==> src/rtl/adv_game_pkg.sv <==
// adv_game_pkg: room encodings, one-hot bit indices and direction codes for adventure_game_v2
package adv_game_pkg;
   typedef enum logic [2:0] {
      VAULT  = 3'd0,
      GRAVE  = 3'd1,
      DEN    = 3'd2,
      STASH  = 3'd3,
      RIVER  = 3'd4,
      TUNNEL = 3'd5,
      CAVE   = 3'd6
   } room_t;
   localparam int ROOM_N   = 7;
   localparam int B_VAULT  = 0;
   localparam int B_GRAVE  = 1;
   localparam int B_DEN    = 2;
   localparam int B_STASH  = 3;
   localparam int B_RIVER  = 4;
   localparam int B_TUNNEL = 5;
   localparam int B_CAVE   = 6;
   localparam logic [3:0] DIR_N = 4'b1000;
   localparam logic [3:0] DIR_S = 4'b0100;
   localparam logic [3:0] DIR_E = 4'b0010;
   localparam logic [3:0] DIR_W = 4'b0001;
endpackage

==> src/rtl/adv_sword_tracker.sv <==
// adv_sword_tracker: sword flag, set on entry to the Secret Sword Stash, cleared by reset
module adv_sword_tracker (
   input  logic clk,
   input  logic reset,
   input  logic set,
   output logic sword
);
   always_ff @(posedge clk)
      if (reset) sword <= 1'b0;
      else if (set) sword <= 1'b1;
endmodule

==> src/rtl/adventure_game_v2.sv <==
// adventure_game_v2: seven-room adventure FSM with lives, saturating move counter and room code
// Optional: ADV_MOVE_LIMIT_EN forces the Graveyard once moves reaches MAX_MOVES.
module adventure_game_v2
   import adv_game_pkg::*;
#(
   parameter int LIVES     = 1,
   parameter int MOVE_W    = 8,
   parameter int MAX_MOVES = 200
) (
   input  logic              clk,
   input  logic              reset,
   input  logic              n,
   input  logic              s,
   input  logic              e,
   input  logic              w,
   output logic [6:0]        room,
   output logic [2:0]        room_code,
   output logic              win,
   output logic              die,
   output logic              sword,
   output logic [3:0]        lives,
   output logic [MOVE_W-1:0] moves
);
   if (MAX_MOVES >= 2 ** MOVE_W) begin : g_bad_cfg
      $error("MAX_MOVES must be < 2**MOVE_W");
   end
   room_t st, st_n;
   logic [3:0] lives_n;
   logic [3:0] dir;
   logic step;
   logic at_limit;
   assign dir = {n, s, e, w};
`ifdef ADV_MOVE_LIMIT_EN
   assign at_limit = moves == MOVE_W'(MAX_MOVES);
`else
   assign at_limit = 1'b0;
`endif
   always_ff @(posedge clk)
      if (reset) begin
         st    <= CAVE;
         lives <= 4'(LIVES);
         moves <= '0;
      end else begin
         st    <= st_n;
         lives <= lives_n;
         if (step && moves != '1) moves <= moves + MOVE_W'(1);
      end
   always_comb begin
      st_n    = st;
      lives_n = lives;
      case (st)
         CAVE:   st_n = dir == DIR_E ? TUNNEL : CAVE;
         TUNNEL: st_n = dir == DIR_W ? CAVE : dir == DIR_S ? RIVER : TUNNEL;
         RIVER:  st_n = dir == DIR_N ? TUNNEL : dir == DIR_W ? STASH : dir == DIR_E ? DEN : RIVER;
         STASH:  st_n = dir == DIR_E ? RIVER : STASH;
         DEN: begin
            st_n    = sword ? VAULT : lives > 4'd1 ? CAVE : GRAVE;
            lives_n = sword ? lives : lives > 4'd1 ? lives - 4'd1 : 4'd0;
         end
         VAULT, GRAVE: st_n = st;
         default: st_n = CAVE;
      endcase
      // only command-driven changes between walkable rooms count as moves
      step = st_n != st && st inside {CAVE, TUNNEL, RIVER, STASH};
      if (at_limit && st inside {CAVE, TUNNEL, RIVER, STASH}) begin
         st_n    = GRAVE;
         lives_n = 4'd0;
         step    = 1'b0;
      end
   end
   adv_sword_tracker u_sword (
      .clk   (clk),
      .reset (reset),
      .set   (st_n == STASH && st != STASH),
      .sword (sword)
   );
   assign room      = 7'b1 << st;
   assign room_code = st;
   assign win       = room[B_VAULT];
   assign die       = room[B_GRAVE];
endmodule

==> config.mk <==
export PLATFORM = ihp-sg13g2
export DESIGN_NAME = adventure_game_v2
export DESIGN_NICKNAME = d
export VERILOG_FILES = /design/src/rtl/adv_game_pkg.sv /design/src/rtl/adv_sword_tracker.sv /design/src/rtl/adventure_game_v2.sv
export SDC_FILE = /design/constraint.sdc
export NUM_CORES = 1
export LEC_CHECK = 0
export BUFFER_PORTS_ARGS = -buffer_cell sg13g2_buf_2
export CAP_MARGIN = 25
export CORE_MARGIN = 25
export CORE_UTILIZATION = 45
export CTS_CLUSTER_SIZE = 8
export DETAILED_ROUTE_END_ITERATION = 16
export GPL_TIMING_DRIVEN = 1
export PLACE_DENSITY = 0.75
export SLEW_MARGIN = 20
export SYNTH_ARGS = -nofsm -noshare
export SYNTH_HDL_FRONTEND = slang
export SYNTH_HIERARCHICAL = 1
export SYNTH_SLANG_ARGS = --single-unit
==> constraint.sdc <==
create_clock -name clk -period 1.8 [get_ports clk]
set_input_delay 0.18 -clock clk [delete_from_list [all_inputs] [get_ports clk]]
set_output_delay 0.18 -clock clk [all_outputs]
set_load 0.005 [all_outputs]
Word level (Yosys, flattened, before mapping). Index checks and enable logic that the tools add are counted.

Add/subtract/negate cells: 2. Multiply operators: 0. Div/mod/pow operators: 0. Order comparisons: 1. Eq/ne operators: 14. Shift-type cells: 1. Mux-type cells: 11. Bitwise operators: 1. Reduce and logical (&&, ||, !) cells: 7.

Operators with widths (number): $mux W3 (6); $pmux W3 S6 (1); $eq A3 B2 Y1 const B (3); $eq A3 B3 Y1 const B (3); $add A8 B1 Y8 const B (1); $ne A8 B8 Y1 const B (1); $shl A1 B3 Y7 const A (1); $eq A4 B1 Y1 const B (1); $eq A4 B2 Y1 const B (1); $eq A4 B3 Y1 const B (1); $eq A4 B4 Y1 const B (1); $gt A4 B1 Y1 const B (1); $mux W2 (2); $mux W4 (1); $reduce_bool A4 Y1 (1); $sub A4 B1 Y4 const B (1); $eq A3 B1 Y1 const B (1); $logic_and A1 B1 Y1 (3); $logic_not A3 Y1 (1); $ne A3 B2 Y1 const B (1); $ne A3 B3 Y1 (1); $reduce_and A2 Y1 (1); $reduce_or A2 Y1 (1); $mux W1 (1); $not A1 Y1 (1).

Register bits after elaboration: 16. Bits in latches: 0. Memory bits (writable): 0. ROM bits: 0. Input bits: 6. Output and inout port bits: 25. Word-level logic and storage cells: 41. Memories: 0.

Depth between registers and ports, before layout. Gate-level depths: netlist of the first run.

Word-level depth: 8. Depth in mapped cells: 10.

Hierarchy. Netlist of the first run, hierarchy kept.

By module, submodules not included: adventure_game_v2 (times used 1, cells an instance 158, area an instance 2213.4 um^2, sequential area each 734.8 um^2); adv_sword_tracker (times used 1, cells an instance 4, area an instance 78.0 um^2, sequential area each 49.0 um^2).

Worst setup path before layout of the first run. No wires, ideal clock.

Kind: reg-to-reg. Start: register st[2], in the netlist room_code[2]. End: register moves[5]. Setup time: 0.122 ns. Arrival: 1.199 ns. Path slack: 0.479 ns. Cell stages (with the launch flop): 10. Path buffers: 2. Clock period less this slack: 1.321 ns. Path through: dfrbpq_1 buf_16 inv_1 xnor2_1 nor3_1 and4_1 a221oi_1 buf_4 nor3_2 mux2_1.

Word-level cells in the longest chain between the ends: 6. Elaborated cells on any way between the ends: 13. Classes of those cells: 7 x eq/ne; 1 x mux; 5 x reduce/logical.

RTL lines: from (decl) (line adventure_game_v2.sv:27) `room_t st, st_n;`; from (signal assigned) (line adventure_game_v2.sv:44) `st <= st_n;`; $eq A3 B1 Y1 / $logic_not A3 Y1 (equally long branches) (line adventure_game_v2.sv:51) `case (st)`; $reduce_or A2 Y1 (line adventure_game_v2.sv:51); $pmux W3 S6 (line adventure_game_v2.sv:51); $ne A3 B3 Y1 (line adventure_game_v2.sv:64) `step = st_n != st && st inside {CAVE, TUNNEL, RIVER, STASH};`; $logic_and A1 B1 Y1 * (line adventure_game_v2.sv:64); $logic_and A1 B1 Y1 * (line adventure_game_v2.sv:46) `if (step && moves != '1) moves <= moves + MOVE_W'(1);`; to (signal assigned) (line adventure_game_v2.sv:46); to (decl) (line adventure_game_v2.sv:22) `output logic [MOVE_W-1:0] moves`.

Every way passes the cells marked *; elsewhere a longest branch is shown, timed or not. A chain may end at the register's enable or synchronous reset.

Final worst setup path of the first run.
Start: register st[0], in the netlist room_code[0]. End: register moves[5].

The elaborated chain is that of the path after synthesis.

==> flow_metrics.env, run 1 <==
export IMPL_finalSetupTns_ns=0
export IMPL_synth_cells=162
export IMPL_hold_ws_ns=0.195
export IMPL_crit_type="flop to flop"
export IMPL_synth_area_um2=2290
export IMPL_yosys_top_cells_area="dfrbpq_1, nor2_1, o21ai_1"
export IMPL_status="finished clean"
export IMPL_cp_common_cell="buf_1"
export IMPL_cts_made_buffers=5
export IMPL_ctsHoldBuffers=0
export IMPL_path_buf_inv=3
export IMPL_cp_cell_sequence="buf_1, inv_1, a22oi_1, nor4_2, or3_2, a221oi_1, buf_1, nor3_2, mux2_1"
export IMPL_ios=31
export IMPL_multiInputGateArea_um2=1270
export IMPL_seq_area_frac_synth_pct=34.2
export IMPL_drv_slew=0
export IMPL_fin_cells=211
export IMPL_setup_viol=0
export IMPL_startpoint_type="flop"
export IMPL_yosys_area_top_type="dfrbpq_1"
export IMPL_fin_skew_ns=0.00591
export IMPL_overflow=0
export IMPL_critPathSlowestCell="dfrbpq_1"
export IMPL_wl_um=4880
export IMPL_cts_resized_gates=0
export IMPL_maxCapViolCount=0
export IMPL_cts_tree="done"
export IMPL_vias=1236
export IMPL_max_slew_margin_pct=88.1
export IMPL_drc=0
export IMPL_ff_latch_area_um2=784
export IMPL_fp_coreArea_um2=4800
export IMPL_max_clock_path_buffers=2
export IMPL_synth_warnings=4
export IMPL_critPathMaxStageDelay_ns=0.25
export IMPL_vias_per_cell=5.86
export IMPL_root_buffer="buf_4"
export IMPL_fill_cells=291
export IMPL_die_area_um2=14700
export IMPL_dp_cells=206
export IMPL_worstPathArrival_ns=1.66
export IMPL_place_area_um2=2550
export IMPL_nWellTaps=0
export IMPL_avgRoutedWirePerCell_um=23.1
export IMPL_pwr_density_cell_nw_per_um2=289
export IMPL_drt_first_pass_iters=4
export IMPL_cts_setup_buffers=0
export IMPL_port_buffers=30
export IMPL_end_kind="flop"
export IMPL_htreeDepth=2
export IMPL_hold_viol=0
export IMPL_place_gp_congestion=0.512
export IMPL_start_util_pct=47.7
export IMPL_clk_pin_slew_ns=0.04
export IMPL_grt_pass1_wl_um=7670
export IMPL_grt_start_max_net_pins=9
export IMPL_initialDrtViolationCount=62
export IMPL_period_needed_ns=1.59
export IMPL_syn_to_final_growth_pct=14.6
export IMPL_dp_hpwl_um=3900
export IMPL_holdCritPathClass="input port to flop"
export IMPL_crit_fanout=7
export IMPL_antenna_found_initial=0
export IMPL_rsz0062_at_grt="no"
export IMPL_ys_types=39
export IMPL_grt_use_total_pct=4.82
export IMPL_grt_pass1_vias=1231
export IMPL_period_share_pct=88.1
export IMPL_syn_area_per_cell_um2=14.1
export IMPL_fp_dieW_um=121
export IMPL_worst_pin_slew_ns=0.297
export IMPL_ys_ff_latch=16
export IMPL_finalCoreUtilization_pct=54.7
export IMPL_cts_sinks=16
export IMPL_synth_common_cells="nor2_1, dfrbpq_1, nand2_1, o21ai_1, nor2b_1"
export IMPL_insertion_delay_ns=0.19
export IMPL_drive_gt1_share_pct=22.7
export IMPL_die_h_um=121
export IMPL_cp_required_ns=1.88
export IMPL_num_rows=18
export IMPL_antenna_left=0
export IMPL_cp_top_family="buffers and inverters"
export IMPL_synth_ff_type="dfrbpq_1"
export IMPL_peakVddDrop_v=0.00284
export IMPL_num_nets_final=219
export IMPL_diodes=0
export IMPL_fmax_mhz=631
export IMPL_yosys_cell_count_top_type="nor2_1"
export IMPL_drv_fanout=0
export IMPL_final_cell_area_um2=2630
export IMPL_p_leak_nw=146
export IMPL_synth_top_area_share_pct=34.2
## cell type report
class,count,share of cell area [%]
Multi-Input combinational cell,127,48.4
Sequential cell,16,29.8
Timing Repair Buffer,40,13.1
Tie cell,16,4.42
Clock buffer,5,2.76
Inverter,7,1.45
## sequential cells by signal, summed over array words and instances (netlist names)
name / count
moves: 8
lives: 4
u_sword/sword: 1
room_code: 3
## where the power goes
group	internal [W]	total (W)	switching (W)
clock	0.000102	0.000193	0.0000911
sequential	0.000482	0.000488	0.00000619
combinational	0.0000313	0.0000781	0.0000468
total	0.000615	0.000759	0.000144
## cell families after synthesis
| kind of cell | count (synthesis) | synth area share, % |
|---|---|---|
| mux | 4 | 3.17 |
| flops | 16 | 34.2 |
| buf+inv | 17 | 9.66 |
| xor+xnor | 2 | 1.27 |
| simple gates | 91 | 37.8 |
| compound gates | 30 | 13.2 |
| other cells | 2 | 0.633 |
## path summary, 6_finish.rpt
| check | from | endpoint | slack (ns) | depth (start not counted) |
|---|---|---|---|---|
| worst max register to register | room_code[0] | moves[5] | 0.21 | 9 |
| worst max-delay path | room_code[0] | moves[5] | 0.21 | 9 |
| worst min register to register | lives[3] | lives[3] | 0.32 | 2 |
| worst min-delay path | reset | u_sword/sword | 0.19 | 2 |
## cells in the final DEF, fill, tap and decap left out, drive strengths merged, types with 6 or more instances in the layout
master	instances
nor3	10
nor2	21
and2	6
inv	7
nor2b	10
tiehi	16
buf	45
a21oi	9
o21ai	12
dfrbpq	16
nand3	6
nand2	14
## stage by stage
stage | power [W] | setup WS [ns]
after floorplan | 0.000551 | 0.479
after global placement | 0.000567 | 0.299
after detailed placement | 0.000570 | 0.255
after CTS | 0.000763 | 0.237
after global routing | 0.000788 | 0.0520
final | 0.000759 | 0.215
## layer usage
metal   routed length (µm)  global-route usage, %  up-vias
Metal5                   0                      0        -
Metal4                 179                  0.327        0
Metal3                2020                   7.41       37
Metal2                2690                   12.1      547
Metal1                   -                      -      652
## worst reg2reg max path, delay by kind of cell, from the launching register on
kind | cells | stage delay [ns]
AO/OA/AOI/OAI | 2 | 0.27
buffers and inverters | 3 | 0.50
flip-flops | 1 | 0.25
multiplexers | 1 | 0.13
AND/OR/NAND/NOR | 3 | 0.31
Power figures use the tool's default switching activity.
==> run 2: changes to the inputs <==
CORE_UTILIZATION = 41   (was 45)
PLACE_DENSITY = 0.7   (was 0.75)
==> flow_metrics.env, run 2 (synthesis gave the netlist of run 1 again) <==
export IMPL_path_buf_inv=1
export IMPL_drv_slew=0
export IMPL_avgRoutedWirePerCell_um=21.0
export IMPL_cp_cell_sequence="buf_2, nor2_1, a22oi_1, nor4_2, or3_2, a221oi_1, or3_2, a21oi_2"
export IMPL_dp_hpwl_um=3640
export IMPL_worst_pin_slew_ns=0.504
export IMPL_period_needed_ns=1.65
export IMPL_hold_end="room_code[2]"
export IMPL_num_nets_final=220
export IMPL_grt_pass1_vias=1185
export IMPL_r2r_slack_ns=0.15
export IMPL_status="finished clean"
export IMPL_drive_gt1_share_pct=23.6
export IMPL_cp_required_ns=1.86
export IMPL_cts_resized_gates=0
export IMPL_critPathSlowestCell="a221oi_1"
export IMPL_fp_dieW_um=125
export IMPL_fin_skew_ns=0.00342
export IMPL_cts_setup_buffers=0
export IMPL_cts_made_buffers=5
export IMPL_r2r_end="moves[2]"
export IMPL_antenna_found_initial=0
export IMPL_initialDrtViolationCount=53
export IMPL_cp_common_cell="or3_2"
export IMPL_peakVddDrop_v=0.00272
export IMPL_die_h_um=125
export IMPL_mostFrequentLayoutCell="buf_2"
export IMPL_fill_cells=343
export IMPL_drc=0
export IMPL_period_share_pct=91.4
export IMPL_holdCritPathClass="input port to flop"
export IMPL_final_cell_area_um2=2640
export IMPL_place_area_um2=2570
export IMPL_drt_first_pass_iters=4
export IMPL_wl_um=4450
export IMPL_maxCapViolCount=0
export IMPL_nWellTaps=0
export IMPL_startpoint_type="flop"
export IMPL_rsz0062_at_grt="no"
export IMPL_max_slew_margin_pct=79.9
export IMPL_hold_start="reset"
export IMPL_port_buffers=30
export IMPL_insertion_delay_ns=0.18
export IMPL_fp_coreArea_um2=5310
export IMPL_start_util_pct=43.2
export IMPL_cts_sinks=16
export IMPL_grt_pass1_wl_um=7140
export IMPL_worstPathArrival_ns=1.70
export IMPL_reg2reg_from="room_code[1]"
export IMPL_root_buffer="buf_4"
export IMPL_fin_cells=212
export IMPL_grt_use_total_pct=4.08
export IMPL_ios=31
export IMPL_diodes=0
export IMPL_fmax_mhz=608
export IMPL_vias_per_cell=5.70
export IMPL_crit_type="flop to flop"
export IMPL_cts_tree="done"
export IMPL_num_rows=19
export IMPL_pwr_density_cell_nw_per_um2=283
export IMPL_drv_fanout=0
export IMPL_hold_depth=3
export IMPL_layout_common_cells="buf_2, nor2_1, dfrbpq_1, tiehi, nand2_1"
export IMPL_hold_viol=0
export IMPL_ff_latch_area_um2=784
export IMPL_htreeDepth=2
export IMPL_largest_register="moves"
export IMPL_crit_fanout=8
export IMPL_p_leak_nw=174
export IMPL_vias=1209
export IMPL_finalCoreUtilization_pct=49.7
export IMPL_syn_to_final_growth_pct=15.1
export IMPL_max_clock_path_buffers=2
export IMPL_end_kind="flop"
export IMPL_finalSetupTns_ns=0
export IMPL_critPathMaxStageDelay_ns=0.45
export IMPL_clk_pin_slew_ns=0.04
export IMPL_total_power_w=0.000745
export IMPL_dp_cells=207
export IMPL_multiInputGateArea_um2=1270
export IMPL_ctsHoldBuffers=0
export IMPL_cp_top_family="compound AO/OA/AOI/OAI gates"
export IMPL_die_area_um2=15600
export IMPL_r2r_cells=8
export IMPL_grt_start_max_net_pins=9
export IMPL_setup_viol=0
export IMPL_largest_reg_flops=8
export IMPL_overflow=0
export IMPL_place_gp_congestion=0.521
export IMPL_antenna_left=0
run 2: cell types whose count changed in the layout (fill, tap and decap cells not counted):
cell and change:
buf_2 +2, buf_1 -1
run 2: final cells by class:
| cell class | count | area share [%] |
|---|---|---|
| Sequential cell | 16 | 29.7 |
| Multi-Input combinational cell | 127 | 48.2 |
| Timing Repair Buffer | 41 | 13.5 |
| Tie cell | 16 | 4.40 |
| Inverter | 7 | 1.44 |
| Clock buffer | 5 | 2.75 |
run 2: worst max path at each step:
stage               slack (ns)  endpoint    startpoint  cells after the start
floorplan                 0.48  moves[5]  room_code[2]                      9
global placement          0.25  moves[2]  room_code[1]                      8
detailed placement        0.18  moves[2]  room_code[1]                      8
CTS                       0.17  moves[2]  room_code[1]                      8
global route              0.04  moves[2]  room_code[2]                      7
finish                    0.15  moves[2]  room_code[1]                      8
run 2: worst reg2reg max path, stage by stage (launching register included):
cell and delay, ns:
dfrbpq_1 0.24, buf_2 0.16, nor2_1 0.06, a22oi_1 0.10
nor4_2 0.06, or3_2 0.19, a221oi_1 0.45, or3_2 0.22
a21oi_2 0.06
run 2: metal layers:
| layer | vias up | GRT usage, % | routed length (µm) |
|---|---|---|---|
| Metal1 | 652 | - | - |
| Metal3 | 19 | 6.29 | 1980 |
| Metal2 | 538 | 10.5 | 2330 |
| Metal5 | - | 0 | 0 |
| Metal4 | 0 | 0 | 137 |
run 2: power by group:
group,internal [W],switching (W)
registers,0.000482,0.00000622
logic,0.0000311,0.0000452
clock network,0.000102,0.0000791
run 2: stage by stage:
stage               hold WS (ns)  setup WS [ns]
global route               0.205         0.0416
detailed placement         0.301          0.180
global placement           0.306          0.246
floorplan                  0.234          0.479
CTS                        0.204          0.170
finish                     0.211          0.155
==> run 3: changes to the inputs <==
==> constraint.sdc (replaced) <==
create_clock -name clk -period 1.8 [get_ports clk]
set_input_delay 0.45 -clock clk [delete_from_list [all_inputs] [get_ports clk]]
set_output_delay 0.45 -clock clk [all_outputs]
set_load 0.005 [all_outputs]
==> flow_metrics.env, run 3 (synthesis gave the netlist of run 1 again) <==
export IMPL_dp_hpwl_um=3800
export IMPL_fill_cells=336
export IMPL_reg2reg_from="room_code[1]"
export IMPL_startpoint_type="input port"
export IMPL_hold_start="lives[3]"
export IMPL_fp_coreArea_um2=5310
export IMPL_grt_pass1_vias=1188
export IMPL_drt_first_pass_iters=4
export IMPL_place_gp_congestion=0.525
export IMPL_ctsHoldBuffers=0
export IMPL_rsz0062_at_grt="no"
export IMPL_initialDrtViolationCount=35
export IMPL_max_slew_margin_pct=88.0
export IMPL_cts_resized_gates=0
export IMPL_worstPathArrival_ns=1.63
export IMPL_fin_skew_ns=0.00536
export IMPL_largest_reg_flops=8
export IMPL_diodes=0
export IMPL_vias=1211
export IMPL_worst_pin_slew_ns=0.302
export IMPL_finalSetupTns_ns=0
export IMPL_grt_use_total_pct=4.25
export IMPL_num_rows=19
export IMPL_status="finished clean"
export IMPL_fp_dieW_um=125
export IMPL_hold_depth=2
export IMPL_syn_to_final_growth_pct=15.3
export IMPL_period_needed_ns=1.56
export IMPL_p_leak_nw=175
export IMPL_clk_pin_slew_ns=0.04
export IMPL_antenna_left=0
export IMPL_largest_register="moves"
export IMPL_start_util_pct=43.2
export IMPL_avgRoutedWirePerCell_um=21.9
export IMPL_insertion_delay_ns=0.19
export IMPL_overflow=0
export IMPL_cp_required_ns=1.87
export IMPL_layout_common_cells="buf_2, nor2_1, dfrbpq_1, tiehi, nand2_1"
export IMPL_period_share_pct=86.9
export IMPL_max_clock_path_buffers=2
export IMPL_hold_end="lives[3]"
export IMPL_cts_tree="done"
export IMPL_r2r_cells=9
export IMPL_antenna_found_initial=0
export IMPL_mostFrequentLayoutCell="buf_2"
export IMPL_root_buffer="buf_4"
export IMPL_num_nets_final=221
export IMPL_die_area_um2=15600
export IMPL_htreeDepth=2
export IMPL_peakVddDrop_v=0.00171
export IMPL_cts_setup_buffers=0
export IMPL_die_h_um=125
export IMPL_crit_type="input port to flop"
export IMPL_grt_pass1_wl_um=7440
export IMPL_wl_um=4680
export IMPL_maxCapViolCount=0
export IMPL_cts_made_buffers=5
export IMPL_r2r_slack_ns=0.26
export IMPL_pwr_density_cell_nw_per_um2=285
export IMPL_cts_sinks=16
export IMPL_holdCritPathClass="flop to flop"
export IMPL_vias_per_cell=5.69
export IMPL_grt_start_max_net_pins=9
export IMPL_nWellTaps=0
export IMPL_drv_slew=0
export IMPL_fmax_mhz=639
export IMPL_drv_fanout=0
export IMPL_drive_gt1_share_pct=22.5
export IMPL_drc=0
export IMPL_port_buffers=30
export IMPL_crit_fanout=7
export IMPL_hold_ws_ns=0.324
export IMPL_r2r_end="moves[2]"
export IMPL_ios=31
export IMPL_end_kind="flop"
export IMPL_hold_viol=0
export IMPL_setup_viol=0
==> run 3: worst max-delay path by stage <==
stage,startpoint,endpoint,slack [ns],cells after the start
after floorplan,e,moves[5],0.28,9
after global placement,e,moves[2],0.11,10
after detailed placement,e,moves[2],0.07,10
after CTS,e,moves[2],0.26,10
after global routing,room_code[1],moves[4],0.09,9
final,e,moves[2],0.24,10
==> run 3: area by class of cell <==
| class | count | area [µm²] | area share [%] |
|---|---|---|---|
| clock buffer | 5 | 72.6 | 2.75 |
| inverter | 7 | 38.1 | 1.44 |
| multi-input combinational | 127 | 1270 | 48.1 |
| sequential | 16 | 784 | 29.7 |
| tie | 16 | 116 | 4.40 |
| timing repair buffer | 42 | 359 | 13.6 |
==> run 3: power breakdown <==
group	switching [W]	internal, W
clock	0.0000833	0.000102
sequential	0.00000653	0.000482
combinational	0.0000464	0.0000323
==> run 3: stage by stage <==
stage | utilization (%) | power (W) | area, µm² | setup WS [ns] | instances
after floorplan | - | 0.000551 | 2390 | 0.284 | 176
after global placement | 48.4 | 0.000570 | 2570 | 0.112 | 208
after detailed placement | 48.4 | 0.000572 | 2570 | 0.0679 | 208
after CTS | 49.8 | 0.000757 | 2640 | 0.259 | 213
after global routing | 49.8 | 0.000785 | 2640 | 0.0880 | 213
final | 49.8 | 0.000752 | 2640 | 0.236 | 213
==> run 3: metal layers <==
layer   routed length (µm)  track usage, %
Metal2                2540            11.4
Metal3                2040            6.20
Metal4                 100               0
Metal5                   0               0
==> run 3: critical path, cell delays in order <==
cell and delay, ns:
buf_2 0.08, buf_1 0.13, nor2b_1 0.13, a21o_1 0.13, nand2_1 0.14, and4_1 0.13, a221oi_1 0.08, buf_1 0.19
or3_2 0.14, a21oi_2 0.05
